File: src/rtl/aidc_lite_cbuf_pkg.sv
// Shared definitions for the compressed-output buffer commit controller.
//   DEPTH_LOG2   : log2 of buffer entries (16-entry buffer)
//   DW           : buffer word width
//   ptr_t        : buffer pointer with an extra wrap bit
//   cbuf_state_e : write-side state (no open block / open block / overflow)
package aidc_lite_cbuf_pkg;
  localparam int DEPTH_LOG2 = 4;
  localparam int DW         = 64;

  typedef logic [DEPTH_LOG2:0] ptr_t;

  typedef enum logic [1:0] {
    IDLE = 2'd0,
    FILL = 2'd1,
    ERR  = 2'd2
  } cbuf_state_e;
endpackage

File: src/rtl/aidc_lite_comp_buf_ctrl.sv
// Block-commit controller for the compressed-output buffer. Input words are
// written to the external buffer as they arrive. The output side only sees
// words belonging to blocks already closed by s_last_i.
//
// Optional feature: define AIDC_LITE_CBUF_ABORT_EN to add s_abort_i. This
// discards the open block and clears the overflow error.
//
// Ports
//   clk, rst                     clock, synchronous active-high reset
//   s_valid_i/s_ready_o/s_data_i/s_last_i   input stream (from compressor)
//   s_abort_i                    discard open block (abort builds only)
//   m_valid_o/m_ready_i/m_data_o/m_last_o   output stream (block-committed)
//   buf_wren_o/buf_waddr_o/buf_wdata_o      buffer write port
//   buf_raddr_o/buf_rdata_i      buffer async read port
//   level_o                      words held, committed + open
//   blk_cnt_o                    committed blocks not yet fully drained
//   ovf_err_o                    sticky: an open block filled the buffer
module aidc_lite_comp_buf_ctrl
  import aidc_lite_cbuf_pkg::*;
#(
  parameter int DEPTH_LOG2 = aidc_lite_cbuf_pkg::DEPTH_LOG2,
  parameter int DW         = aidc_lite_cbuf_pkg::DW
) (
  input  logic                  clk,
  input  logic                  rst,
  input  logic                  s_valid_i,
  output logic                  s_ready_o,
  input  logic [DW-1:0]         s_data_i,
  input  logic                  s_last_i,
`ifdef AIDC_LITE_CBUF_ABORT_EN
  input  logic                  s_abort_i,
`endif
  output logic                  m_valid_o,
  input  logic                  m_ready_i,
  output logic [DW-1:0]         m_data_o,
  output logic                  m_last_o,
  output logic                  buf_wren_o,
  output logic [DEPTH_LOG2-1:0] buf_waddr_o,
  output logic [DW-1:0]         buf_wdata_o,
  output logic [DEPTH_LOG2-1:0] buf_raddr_o,
  input  logic [DW-1:0]         buf_rdata_i,
  output logic [DEPTH_LOG2:0]   level_o,
  output logic [DEPTH_LOG2:0]   blk_cnt_o,
  output logic                  ovf_err_o
);

  localparam int DEPTH = 1 << DEPTH_LOG2;
  localparam logic [DEPTH_LOG2:0] PTR_ONE  = {{DEPTH_LOG2{1'b0}}, 1'b1};
  localparam logic [DEPTH_LOG2:0] PTR_FULL = {1'b1, {DEPTH_LOG2{1'b0}}};

  // wptr: next write slot. cptr: end of the last committed block.
  // rptr: next read slot. The wrap bit tells full apart from empty.
  logic [DEPTH_LOG2:0] wptr, cptr, rptr, blk_cnt;
  logic [DEPTH-1:0]    last_q;
  cbuf_state_e         state;
  logic                ovf_err;
  logic                full, abort, push, commit, pop, last_pop;

`ifdef AIDC_LITE_CBUF_ABORT_EN
  assign abort = s_abort_i;
`else
  assign abort = 1'b0;
`endif

  assign level_o   = wptr - rptr;
  assign full      = (level_o == PTR_FULL);
  // Ready comes from registered pointers only. A pop on a full buffer
  // therefore frees the slot for the following cycle.
  assign s_ready_o = !full && (state != ERR) && !abort;
  assign push      = s_valid_i && s_ready_o;
  assign commit    = push && s_last_i;

  assign m_valid_o = (cptr != rptr);
  assign m_last_o  = last_q[rptr[DEPTH_LOG2-1:0]];
  assign m_data_o  = buf_rdata_i;
  assign pop       = m_valid_o && m_ready_i;
  assign last_pop  = pop && m_last_o;

  assign buf_wren_o  = push;
  assign buf_waddr_o = wptr[DEPTH_LOG2-1:0];
  assign buf_wdata_o = s_data_i;
  assign buf_raddr_o = rptr[DEPTH_LOG2-1:0];

  assign blk_cnt_o = blk_cnt;
  assign ovf_err_o = ovf_err;

  // Block-end flags are only read behind cptr, so they need no reset.
  always_ff @(posedge clk) begin
    if (push) last_q[wptr[DEPTH_LOG2-1:0]] <= s_last_i;
  end

  always_ff @(posedge clk) begin
    if (rst) begin
      wptr    <= '0;
      cptr    <= '0;
      rptr    <= '0;
      blk_cnt <= '0;
      state   <= IDLE;
      ovf_err <= 1'b0;
    end else begin
      if (abort)     wptr <= cptr;
      else if (push) wptr <= wptr + PTR_ONE;
      if (commit)    cptr <= wptr + PTR_ONE;
      if (pop)       rptr <= rptr + PTR_ONE;

      if (commit && !last_pop)      blk_cnt <= blk_cnt + PTR_ONE;
      else if (!commit && last_pop) blk_cnt <= blk_cnt - PTR_ONE;

      if (abort) begin
        state   <= IDLE;
        ovf_err <= 1'b0;
      end else begin
        case (state)
          IDLE, FILL: begin
            // The buffer is full with nothing committed. The open block can
            // never close, so the write side deadlocks.
            if (full && (cptr == rptr)) begin
              state   <= ERR;
              ovf_err <= 1'b1;
            end else if (push) begin
              state <= s_last_i ? IDLE : FILL;
            end
          end
          ERR:     state <= ERR;
          default: state <= IDLE;
        endcase
      end
    end
  end

endmodule

File: config.mk
export PLATFORM = asap7
export DESIGN_NAME = aidc_lite_comp_buf_ctrl
export DESIGN_NICKNAME = d
export VERILOG_FILES = /design/src/rtl/aidc_lite_cbuf_pkg.sv /design/src/rtl/aidc_lite_comp_buf_ctrl.sv
export SDC_FILE = /design/constraint.sdc
export NUM_CORES = 1
export LEC_CHECK = 0
export BUFFER_PORTS_ARGS = -buffer_cell BUFx2_ASAP7_75t_R
export CORE_UTILIZATION = 35
export CORNER = BC
export DETAILED_ROUTE_END_ITERATION = 8
export GPL_ROUTABILITY_DRIVEN = 1
export PLACE_DENSITY = 0.79
export RECOVER_POWER = 100
export SLEW_MARGIN = 5
export SYNTH_ARGS = -nofsm -noshare
export SYNTH_HDL_FRONTEND = slang
export SYNTH_SLANG_ARGS = --single-unit
export TNS_END_PERCENT = 30
File: constraint.sdc
# times in ps, capacitances in fF
create_clock -name clk -period 1037 [get_ports clk]
set_input_delay 51.85 -clock clk [delete_from_list [all_inputs] [get_ports clk]]
set_output_delay 51.85 -clock clk [all_outputs]
set_load 3 [all_outputs]
# ---- After elaboration in Yosys (flattened, before gate mapping)
# Index checks and enable logic that the tools add are counted.
dict set report classes {
  add_sub_neg 5
  magnitude_cmp 3
  eq_ne 7
  muxes 11
  n_reduce_logical 16
}
# cell count
set ops {}
lappend ops {{16-bit bitwise mux} 1}
lappend ops {{5-bit by 1-bit adder with 5-bit output (second input constant)} 3}
lappend ops {{4-bit by 5-bit less-than comparator with 1-bit output (second input constant)} 2}
lappend ops {{5-bit 2-to-1 mux} 2}
lappend ops {{1-bit logical AND} 9}
lappend ops {{5-bit equality test} 1}
lappend ops {{5-bit equality test (second input constant)} 1}
lappend ops {{5-bit != test} 1}
lappend ops {{5-bit by 1-bit subtractor with 5-bit output (second input constant)} 1}
lappend ops {{5-bit subtractor} 1}
lappend ops {{1-bit binary-select mux with 4-bit select} 1}
lappend ops {{1-bit demux with 4-bit select} 1}
lappend ops {{4-bit by 1-bit >= comparator with 1-bit output (second input constant)} 1}
lappend ops {{2-bit 2-to-1 mux} 2}
lappend ops {{2-bit one-hot mux with 2 select lines} 1}
lappend ops {{1-bit zero test} 3}
lappend ops {{1-bit 2-to-1 mux} 3}
lappend ops {{3-bit != test (second input constant)} 1}
lappend ops {{2-bit by 1-bit equality test with 1-bit output (second input constant)} 1}
lappend ops {{2-bit equality test (second input constant)} 1}
lappend ops {{2-bit zero test} 1}
lappend ops {{2-bit != test (second input constant)} 1}
lappend ops {{2-bit AND reduction} 1}
lappend ops {{2-bit nonzero test} 1}
lappend ops {{2-bit OR reduction} 1}
dict set report word_totals {
  ff_bits 39
  in_bits 133
  output_inout_bits 151
  wordCells 49
}

# ---- Depth between registers and ports, before layout
# Gate-level depths: netlist of run 1.
dict set report depth {
  depth_word 10
  depth_mapped 18
}

# ---- Least setup slack after synthesis of run 1
# No wires, ideal clock.
dict set report synth_path {
  path_type {register to register}
  start {reg wptr[0]}
  end {reg blk_cnt[3], in the netlist blk_cnt_o[3]}
  setup_time_ps 15.1
  arrival_time_ps 408.0
  required_ps 1021.9
  path_slack_ps 614.0
  stages_incl_launch_ff 19
  path_buffers 3
  cell_sequence {DFFHQNx1 > BUFx3 > BUFx2 > AND2x2 > FAx1 > XNOR2x1 > XNOR2x1 > OR3x1 > OR5x1 > BUFx6f > NAND2x2 > NOR2x2 > INVx5 > FAx1 > FAx1 > INVx1 > NOR2x1 > AND5x1 > OR4x1}
}
dict set report synth_via {
  elab_chain_len 9
}
# element line_no
set synth_lines {}
lappend synth_lines {{start, declared} aidc_lite_comp_buf_ctrl.sv:53} ;# logic [DEPTH_LOG2:0] wptr, cptr, rptr, blk_cnt;
lappend synth_lines {{start signal, assigned} aidc_lite_comp_buf_ctrl.sv:101} ;# if (abort) wptr <= cptr;
lappend synth_lines {{start signal, assigned} aidc_lite_comp_buf_ctrl.sv:102} ;# else if (push) wptr <= wptr + PTR_ONE;
lappend synth_lines {{5-bit subtractor *} aidc_lite_comp_buf_ctrl.sv:65} ;# assign level_o = wptr - rptr;
lappend synth_lines {{via level_o[2]} aidc_lite_comp_buf_ctrl.sv:42} ;# output logic [DEPTH_LOG2:0] level_o,
lappend synth_lines {{5-bit equality test *} aidc_lite_comp_buf_ctrl.sv:66} ;# assign full = (level_o == PTR_FULL);
lappend synth_lines {{1-bit zero test *} aidc_lite_comp_buf_ctrl.sv:69} ;# assign s_ready_o = !full && (state != ERR) && !abort;
lappend synth_lines {{1-bit logical AND *} aidc_lite_comp_buf_ctrl.sv:69}
lappend synth_lines {{1-bit logical AND *} aidc_lite_comp_buf_ctrl.sv:70} ;# assign push = s_valid_i && s_ready_o;
lappend synth_lines {{1-bit logical AND *} aidc_lite_comp_buf_ctrl.sv:71} ;# assign commit = push && s_last_i;
lappend synth_lines {{1-bit zero test} aidc_lite_comp_buf_ctrl.sv:107} ;# else if (!commit && last_pop) blk_cnt <= blk_cnt - PTR_ONE;
lappend synth_lines {{1-bit logical AND} aidc_lite_comp_buf_ctrl.sv:107}
lappend synth_lines {{2-bit nonzero test (no source line)} --}
lappend synth_lines {{end signal, assigned} aidc_lite_comp_buf_ctrl.sv:106} ;# if (commit && !last_pop) blk_cnt <= blk_cnt + PTR_ONE;
lappend synth_lines {{end signal, assigned} aidc_lite_comp_buf_ctrl.sv:107}
lappend synth_lines {{end, declared} aidc_lite_comp_buf_ctrl.sv:53}
# The timed path passes the listed nets; every way through them passes the cells marked *.
# A chain may end at the register's enable or synchronous reset.

# ---- Final worst setup path of run 1
dict set report layout_path {
  start {reg rptr[0]}
  end {reg blk_cnt[3], in the netlist blk_cnt_o[3]}
}
dict set report layout_via {
  elab_chain_len 9
}
# element line_no
set layout_lines {}
lappend layout_lines {{start, declared} aidc_lite_comp_buf_ctrl.sv:53}
lappend layout_lines {{start signal, assigned} aidc_lite_comp_buf_ctrl.sv:104} ;# if (pop) rptr <= rptr + PTR_ONE;
lappend layout_lines {{5-bit subtractor} aidc_lite_comp_buf_ctrl.sv:65}
lappend layout_lines {{5-bit equality test} aidc_lite_comp_buf_ctrl.sv:66}
lappend layout_lines {{1-bit zero test} aidc_lite_comp_buf_ctrl.sv:69}
lappend layout_lines {{1-bit logical AND} aidc_lite_comp_buf_ctrl.sv:69}
lappend layout_lines {{1-bit logical AND} aidc_lite_comp_buf_ctrl.sv:70}
lappend layout_lines {{1-bit logical AND} aidc_lite_comp_buf_ctrl.sv:71}
lappend layout_lines {{1-bit zero test} aidc_lite_comp_buf_ctrl.sv:107}
lappend layout_lines {{1-bit logical AND} aidc_lite_comp_buf_ctrl.sv:107}
lappend layout_lines {{2-bit nonzero test (no source line)} --}
# Several ways; a longest one is shown, not always the timed one. The select of a mux whose other input is x is not followed.

==> results of run 1 <==
-- stage by stage --
stage          area, um^2  total power, mW  util (%)  worst slack, ps
2_1_floorplan        47.7            0.190         -              614
3_3_place_gp         40.3            0.182      30.6              557
3_5_place_dp         40.3            0.183      30.6              545
4_1_cts              41.3            0.222      31.4              548
5_1_grt              41.0            0.227      31.2              483
6_report             41.0            0.221      31.2              502
-- placed cells by master, fill, tap and decap left out, types with 3 or more instances in the layout --
cell,n
AND2x2,14
AND3x1,10
AND4x1,11
AND5x1,8
AO21x1,16
AOI21x1,8
BUFx2,27
BUFx4,5
DFFHQNx1,39
FAx1,3
INVx1,34
NAND2x1,30
NOR2x1,14
OA211x2,16
OA21x2,4
OAI21x1,9
OR2x2,4
OR3x1,14
OR4x1,13
XNOR2x2,5
XOR2x2,6
-- worst reg2reg max path, stage by stage (launching register included) --
cell	delay [ps]
DFFHQNx1	88
INVx1	34
AND2x2	20
FAx1	26
XNOR2x1	27
XNOR2x1	24
OR3x1	24
OR5x1	51
NAND2x1	44
NOR2x1	27
INVx1	31
FAx1	35
FAx1	24
INVx1	19
NOR2x1	10
AND5x1	31
OR4x1	14
-- layer usage --
layer / part of all wire (%) / vias up / track usage [%] / wire [um]
M1: - / 1082 / - / -
M2: 33 / 1498 / 11.6 / 281
M3: 45 / 266 / 10.4 / 381
M4: 15 / 160 / 2.31 / 122
M5: 5.0 / 58 / 1.68 / 42
M6: 1.4 / 0 / 1.11 / 12
M7: 0 / - / 0 / 0
-- power by group through the flow --
stage | Sequential [mW] | Clock, mW | Combinational, mW
6_report | 0.0862 | 0.0406 | 0.0938
5_1_grt | 0.0869 | 0.0419 | 0.0978
4_1_cts | 0.0862 | 0.0406 | 0.0950
3_5_place_dp | 0.0884 | 0 | 0.0946
3_3_place_gp | 0.0882 | 0 | 0.0937
2_1_floorplan | 0.0817 | 0 | 0.108
-- logic make-up (layout without fill, tap and decap cells) --
family          count (synthesis)  count (layout)
xor+xnor                       13              13
fa+ha+maj                       5               5
simple gates                  124             124
compound gates                 66              66
flops                          39              39
buf+inv                       192              69
-- registers in the layout, indices dropped and copies added, names as in the netlist --
signal / count
last_q: 16
blk_cnt_o: 5
cptr: 5
rptr: 5
wptr: 5
state: 2
ovf_err_o: 1
-- cell type report --
class / count / area, um^2
clock buffers: 7 / 0.860
clock inverters: 1 / 0.0729
fillers: 593 / 90.6
inverters: 34 / 1.49
multi-input cells: 208 / 22.8
flip-flops and latches: 39 / 11.4
well taps: 84 / 2.45
repair buffers: 27 / 1.97
-- worst paths after layout --
kind                  endpoint      start  cells after the start
setup reg to reg  blk_cnt_o[3]    rptr[0]                     16
hold / removal        state[1]        rst                      2
setup / recovery  blk_cnt_o[3]    rptr[0]                     16
hold reg to reg      last_q[4]  last_q[4]                      1
==> flow_summary.json, run 1 <==
{
  "area_growth_pct": -14.1,
  "grt_max_degree": 24,
  "path_delay_family": "simple AND/OR/NAND/NOR gates",
  "clk_latency_ps": 42,
  "start_util_pct": 36.3,
  "synthCells": 439,
  "portBuffers": 27,
  "ys.flop_type": "DFFHQNx1",
  "pin_count": 284,
  "ys_ff_latch": 39,
  "clk_pin_slew_ps": 18,
  "intPower_mw": 0.138,
  "synth_xor_area_share_pct": 4.43,
  "synth_compound_gate_area_share_pct": 16.7,
  "synth_comb_area_leader": "buffers and inverters",
  "syn_area_um2": 47.7,
  "p_leak_nw": 25.9,
  "instances_no_fill": 400,
  "cts_buffer_depth": 2,
  "rsz0062_at_grt": "no",
  "netlist.area_leader.share_pct": 23.8,
  "antenna_left": 0,
  "min_path_type": "in2reg",
  "max_freq_mhz": 1870,
  "ir_worst_vdd_mv": 0.828,
  "cp_num_buf_inv": 3,
  "tightest_slew_ps": 136,
  "std_cell_rows": 42,
  "drv_cap": 0,
  "min_period_over_period_pct": 51.6,
  "grt_overflow": 0,
  "layout-drive-gt1-share_pct": 30.7,
  "synth_common_cells": "150 x BUFx2, 39 x DFFHQNx1, 29 x NAND2x1, 28 x INVx1",
  "finalSetupViolCount": 0,
  "dp_hpwl_um": 616,
  "ys_async_sr_fraction_pct": 0,
  "cts_tree": "done",
  "antennaDiodeCount": 0,
  "end_kind": "flip-flop",
  "crit_type": "reg2reg",
  "yosys-top-cells-area": "DFFHQNx1 24%, BUFx2 23%, NAND2x1 5.3%",
  "p_comb_share_pct": 42.5,
  "period_minus_slack_ps": 535,
  "finClkSkew_ps": 2.59,
  "hold_ws_ps": 26.9,
  "required_ps": 1072,
  "synth-adder-area-share_pct": 1.83,
  "dieArea_um2": 187,
  "cpPeakStageDelay_ps": 88,
  "drc": 0,
  "crit_chain": "INVx1 > AND2x2 > FAx1 > XNOR2x1 > XNOR2x1 > OR3x1 > OR5x1 > NAND2x1 > NOR2x1 > INVx1 > FAx1 > FAx1 > INVx1 > NOR2x1 > AND5x1 > OR4x1",
  "gp_congestion": 0.555,
  "synthDistinctLibCells": 45,
  "holdBufCountCts": 0,
  "track_usage_pct": 5.45,
  "die_x_um": 13.7,
  "switching_power_mw": 0.0827,
  "syn_avg_cell_area_um2": 0.109,
  "grt_pass1_vias": 2695,
  "wl_um": 841,
  "clock_sinks": 39,
  "cts_root_buf": "BUFx4",
  "die_y_um": 13.7,
  "wire_per_inst_um": 2.10,
  "worst_path_max_delay_cell": "DFFHQNx1",
  "drt_iter0_drc": 92,
  "dpl.cell_count": 392,
  "cp.arrival_ps": 570,
  "p_sw_share_pct": 37.5,
  "numCtsBuffers": 5,
  "first_pass_iters": 4,
  "ctsResizeCount": 0,
  "finalHoldViolations": 0,
  "routed_via_density": 7.66,
  "power_frac_seq_pct": 39.1,
  "pwr-share-clk_pct": 18.4,
  "yosys_warnings": 1,
  "power_density_nw_per_um2": 5380,
  "synth-simple-area-share_pct": 25.1,
  "coreArea_um2": 132,
  "slew_violations": 0,
  "status": "complete, no violations",
  "grt_pass1_wl_um": 1300,
  "postCtsSetupBuffers": 0,
  "start_kind": "flip-flop",
  "synthMostInstantiatedCell": "BUFx2",
  "critPathMaxFanout": 23,
  "ys_seq_area_share_pct": 23.8,
  "rrSetupSlack_ps": 502,
  "syn-num-nets": 575,
  "max_slew_margin_pct": 57.6,
  "synth_top_cell_by_area": "DFFHQNx1",
  "final_nets": 451,
  "setup_tns_ps": 0,
  "num_vias": 3064,
  "htree_levels": 2
}
Note: power is estimated with default switching activity, not from simulation.
==> inputs of run 2 (changes only) <==
==> constraint.sdc (replaced) <==
# times in ps, capacitances in fF
create_clock -name clk -period 520 [get_ports clk]
set_input_delay 26 -clock clk [delete_from_list [all_inputs] [get_ports clk]]
set_output_delay 26 -clock clk [all_outputs]
set_load 3 [all_outputs]
==> run 2 against run 1 <==
- non-clock buffer count grew 5
- combinational power grew 110%
- critical endpoint unchanged
- clock skew shrank 0.10 ps
- worst hold slack lost 25 ps
- via count grew 0.78%
- count of clock-buffer cells in the layout shrank 1
- sequential share of layout area shrank 0.12 points
- register-to-register slack lost 450 ps
- global-route usage grew 0.063 points
- critical path type unchanged
- die area is the same
- first-iteration DRC count shrank 65%
==> flow_summary.json, run 2 (same netlist as run 1, synthesis figures left out) <==
{
  "portBuffers": 27,
  "m4_usage_pct": 2.00,
  "start_kind": "flip-flop",
  "rr_worst_depth": 15,
  "dieArea_um2": 187,
  "fin_ws_ps": 50.0,
  "p_comb_share_pct": 47.6,
  "drt_iter0_drc": 32,
  "wl_um": 843,
  "instances_no_fill": 403,
  "worstHoldStart": "rst",
  "first_pass_iters": 3,
  "switching_power_mw": 0.163,
  "intPower_mw": 0.260,
  "start_util_pct": 36.3,
  "die_y_um": 13.7,
  "pin_count": 284,
  "die_x_um": 13.7,
  "max_slew_margin_pct": 64.4,
  "dp_slack_ps": 80.4,
  "whs_path_depth": 2,
  "crit_type": "reg2reg",
  "htree_levels": 2,
  "layout_commonest_cell": "DFFHQNx1",
  "end_kind": "flip-flop",
  "m3_usage_pct": 11.0,
  "tightest_slew_ps": 114,
  "ir_worst_vdd_mv": 1.49,
  "wire_per_inst_um": 2.09,
  "slew_violations": 0,
  "coreArea_um2": 132,
  "min_to": "ovf_err_o",
  "period_minus_slack_ps": 470,
  "num_vias": 3088,
  "pwr-share-clk_pct": 14.5,
  "postCtsSetupBuffers": 0,
  "cp.arrival_ps": 504,
  "power_density_nw_per_um2": 10300,
  "p_sw_share_pct": 38.4,
  "clk_pin_slew_ps": 17,
  "layout-drive-gt1-share_pct": 32.3,
  "fin_util_pct": 31.3,
  "antennaDiodeCount": 0,
  "cts_buffer_depth": 2,
  "grt.busiest_layer": "M2",
  "hold_ws_ps": 2.06,
  "p_leak_nw": 26.3,
  "ctsResizeCount": 0,
  "finalSetupViolCount": 0,
  "cts_tree": "done",
  "finClkSkew_ps": 2.48,
  "layout_common_cells": "39 x DFFHQNx1, 32 x INVx1, 31 x BUFx2, 30 x NAND2x1",
  "min_path_type": "in2reg",
  "required_ps": 554,
  "final_nets": 456,
  "std_cell_rows": 42,
  "critPathMaxFanout": 10,
  "grt_pass1_vias": 2772,
  "status": "complete, no violations",
  "min_period_over_period_pct": 90.4,
  "grt_overflow": 0,
  "largest_reg_flops": 16,
  "track_usage_pct": 5.51,
  "r2r_start": "rptr[1]",
  "rrSetupSlack_ps": 50,
  "max_freq_mhz": 2130,
  "drc": 0,
  "cts_root_buf": "BUFx4",
  "clk_latency_ps": 42,
  "numCtsBuffers": 5,
  "finalHoldViolations": 0,
  "routed_via_density": 7.66,
  "rsz0062_at_grt": "no",
  "clock_sinks": 39,
  "holdBufCountCts": 0,
  "gp_congestion": 0.551,
  "area_growth_pct": -13.7,
  "m2_usage_pct": 11.2,
  "setup_tns_ps": 0,
  "dpl.cell_count": 397,
  "dp_hpwl_um": 628,
  "grt_pass1_wl_um": 1320,
  "antenna_left": 0,
  "power_frac_seq_pct": 37.9,
  "grt_max_degree": 23,
  "r2r-end": "blk_cnt_o[3]",
  "drv_cap": 0
}
==> run 2: how the worst max path moves through the flow <==
stage | from | end | slack (ps) | cells after the start
finish | rptr[1] | blk_cnt_o[3] | 50 | 15
global route | rptr[1] | blk_cnt_o[3] | 35 | 15
CTS | rptr[1] | blk_cnt_o[3] | 84 | 15
detailed placement | rptr[1] | blk_cnt_o[3] | 80 | 15
global placement | rptr[1] | blk_cnt_o[3] | 87 | 15
floorplan | wptr[0] | blk_cnt_o[3] | 97 | 18
==> run 2: through the flow <==
step	total power [mW]	cell area, um^2
floorplan	0.378	47.7
global placement	0.365	40.8
detailed placement	0.367	40.8
CTS	0.425	41.4
global route	0.436	41.2
finish	0.423	41.2
==> run 2: area by class of cell <==
type / count / area [um^2]
Fill cell: 603 / 90.5
Multi-Input combinational cell: 208 / 22.9
Sequential cell: 39 / 11.4
Tap cell: 84 / 2.45
Timing Repair Buffer: 32 / 2.36
Inverter: 34 / 1.56
Clock buffer: 6 / 0.583
==> run 2: per-layer routing <==
metal	wire length [um]	part of all wire [%]
M3	400	47
M5	49	5.8
M2	275	33
M4	106	13
M6	12	1.4
M7	0	0
==> run 2: worst max-delay path, cell delays in order, from the launching register on <==
cell and delay, ps:
DFFHQNx1 58, INVx1 38, FAx1 38, XNOR2x1 26, XNOR2x1 23, OR3x1 23
OR5x1 50, NAND2x1 43, NOR2x2 26, INVx5 13, FAx1 25, FAx1 23
INVx1 19, NOR2x1 10, AND5x1 30, OR4x1 14
==> run 2: power by group through the flow <==
stage | clock [mW] | sequential (mW) | combinational (mW)
3_5_place_dp | 0 | 0.165 | 0.202
2_1_floorplan | 0 | 0.163 | 0.215
3_3_place_gp | 0 | 0.164 | 0.201
4_1_cts | 0.0619 | 0.161 | 0.203
5_1_grt | 0.0649 | 0.162 | 0.210
6_report | 0.0615 | 0.160 | 0.201
==> inputs of run 3 (changes only) <==
--- a/config.mk
+++ b/config.mk
@@ -11,7 +11,7 @@
 export DETAILED_ROUTE_END_ITERATION = 8
 export GPL_ROUTABILITY_DRIVEN = 1
 export PLACE_DENSITY = 0.79
-export RECOVER_POWER = 100
+export RECOVER_POWER = 25
 export SLEW_MARGIN = 5
 export SYNTH_ARGS = -nofsm -noshare
 export SYNTH_HDL_FRONTEND = slang
==> run 3 against run 2 <==
- sequential share of layout area fell by 0.12 points
- register-to-register slack improved by 30 ps
- clock skew rose by 0.075 ps
- clock power barely moved
- largest cell class unchanged
==> flow_summary.json, run 3 (same netlist as run 1, synthesis figures left out) <==
{
  "antenna_left": 0,
  "cts_root_buf": "BUFx4",
  "instances_no_fill": 403,
  "p_sw_share_pct": 38.5,
  "worst_path_most_repeated_cell": "FAx1",
  "coreArea_um2": 132,
  "holdBufCountCts": 0,
  "die_y_um": 13.7,
  "status": "complete, no violations",
  "start_util_pct": 36.3,
  "numCtsBuffers": 5,
  "drc": 0,
  "routed_via_density": 7.67,
  "drt_iter0_drc": 32,
  "postCtsSetupBuffers": 0,
  "cts_buffer_depth": 2,
  "end_kind": "flip-flop",
  "finalSetupViolCount": 0,
  "switching_power_mw": 0.163,
  "drv_cap": 0,
  "start_kind": "flip-flop",
  "grt_max_degree": 23,
  "track_usage_pct": 5.51,
  "rsz0062_at_grt": "no",
  "die_x_um": 13.7,
  "multi_input_area_um2": 22.9,
  "layout-drive-gt1-share_pct": 33.9,
  "p_comb_share_pct": 47.7,
  "ir_worst_vdd_mv": 1.48,
  "max_slew_margin_pct": 71.0,
  "power_frac_seq_pct": 37.9,
  "grt_overflow": 0,
  "power_density_nw_per_um2": 10300,
  "slew_violations": 0,
  "worst_path_max_delay_cell": "DFFHQNx1",
  "dieArea_um2": 187,
  "ctsResizeCount": 0,
  "layout_common_cells": "39 x DFFHQNx1, 29 x NAND2x1, 28 x INVx1, 28 x BUFx2",
  "grt_pass1_vias": 2772,
  "grt_pass1_wl_um": 1320,
  "htree_levels": 2,
  "cpPeakStageDelay_ps": 60,
  "layout_commonest_cell": "DFFHQNx1",
  "gp_congestion": 0.551,
  "dpl.cell_count": 397,
  "area_growth_pct": -13.3,
  "finalHoldViolations": 0,
  "p_leak_nw": 26.6,
  "clock_sinks": 39,
  "dp_hpwl_um": 628,
  "final_area_um2": 41.4,
  "intPower_mw": 0.261,
  "wl_um": 847,
  "first_pass_iters": 4,
  "wire_per_inst_um": 2.10,
  "finClkSkew_ps": 2.56,
  "clk_latency_ps": 42,
  "required_ps": 554,
  "std_cell_rows": 42,
  "min_period_over_period_pct": 84.6,
  "tightest_slew_ps": 92.7,
  "final_nets": 456,
  "antennaDiodeCount": 0,
  "cts_tree": "done",
  "place_area_um2": 40.8,
  "setup_tns_ps": 0,
  "pin_count": 284,
  "crit_type": "reg2reg",
  "ff_latch_area_um2": 11.4,
  "pwr-share-clk_pct": 14.5,
  "max_freq_mhz": 2270,
  "clk_pin_slew_ps": 17,
  "portBuffers": 27,
  "min_path_type": "in2reg",
  "crit_chain": "INVx2 > FAx1 > XNOR2x1 > XNOR2x1 > OR3x1 > OR5x1 > NAND2x2 > NOR2x2 > INVx5 > FAx1 > FAx1 > INVx1 > NOR2x1 > AND5x1 > OR4x1",
  "fillers": 596,
  "largest_reg_flops": 16,
  "cp.arrival_ps": 474,
  "critPathMaxFanout": 10,
  "num_vias": 3091,
  "fin_util_pct": 31.4,
  "period_minus_slack_ps": 440
}
-- run 3: cell types whose count changed in the layout (fill, tap and decap cells not counted) --
cell and change:
INVx1 -4, BUFx2 -3, BUFx3 +3, INVx2 +3, INVx3 +1, NAND2x1 -1, NAND2x2 +1
-- run 3: worst paths after layout --
kind                            cells after the start      endpoint  slack, ps      start
worst max-delay path                               15  blk_cnt_o[3]         80    rptr[1]
worst max register to register                     15  blk_cnt_o[3]         80    rptr[1]
worst min register to register                      1     last_q[6]         36  last_q[6]
worst min-delay path                                2     ovf_err_o          3        rst
-- run 3: critical path: cells and delay by family, from the launching register on --
family	cells	cell delay (ps)
AND/OR/NAND/NOR	7	181
buffers and inverters	3	57
flip-flops	1	60
XOR/XNOR	2	48
adder cells (fa/ha/maj)	3	81
-- run 3: layer usage --
layer	part of all wire (%)	GRT usage, %	wire length (um)	up-vias
M1	-	-	-	1092
M2	33	11.2	277	1544
M3	48	11.0	403	234
M4	12	2.00	104	163
M5	5.8	2.09	49	58
M6	1.4	1.11	12	0
M7	0	0	0	-
-- run 3: final cells by class --
cell class / instances / share of cell area [%]
Clock buffer: 6 / 1.41
Inverter: 34 / 3.95
Multi-Input combinational cell: 208 / 55.4
Tap cell: 84 / 5.92
Timing Repair Buffer: 32 / 5.82
Sequential cell: 39 / 27.5
-- run 3: stage by stage --
| step | worst slack [ps] | hold slack [ps] | power [mW] |
|---|---|---|---|
| final | 79.9 | 2.69 | 0.424 |
| after global routing | 67.4 | 1.83 | 0.437 |
| after CTS | 83.8 | 1.64 | 0.425 |
| after detailed placement | 80.4 | 35.4 | 0.367 |
| after global placement | 87.3 | 35.1 | 0.365 |
| after floorplan | 97.0 | 34.3 | 0.378 |
-- run 3: power groups by stage --
stage | clock network (mW) | logic [mW] | registers, mW
2_1_floorplan | 0 | 0.215 | 0.163
3_3_place_gp | 0 | 0.201 | 0.164
3_5_place_dp | 0 | 0.202 | 0.165
4_1_cts | 0.0619 | 0.203 | 0.161
5_1_grt | 0.0649 | 0.211 | 0.162
6_report | 0.0613 | 0.202 | 0.161
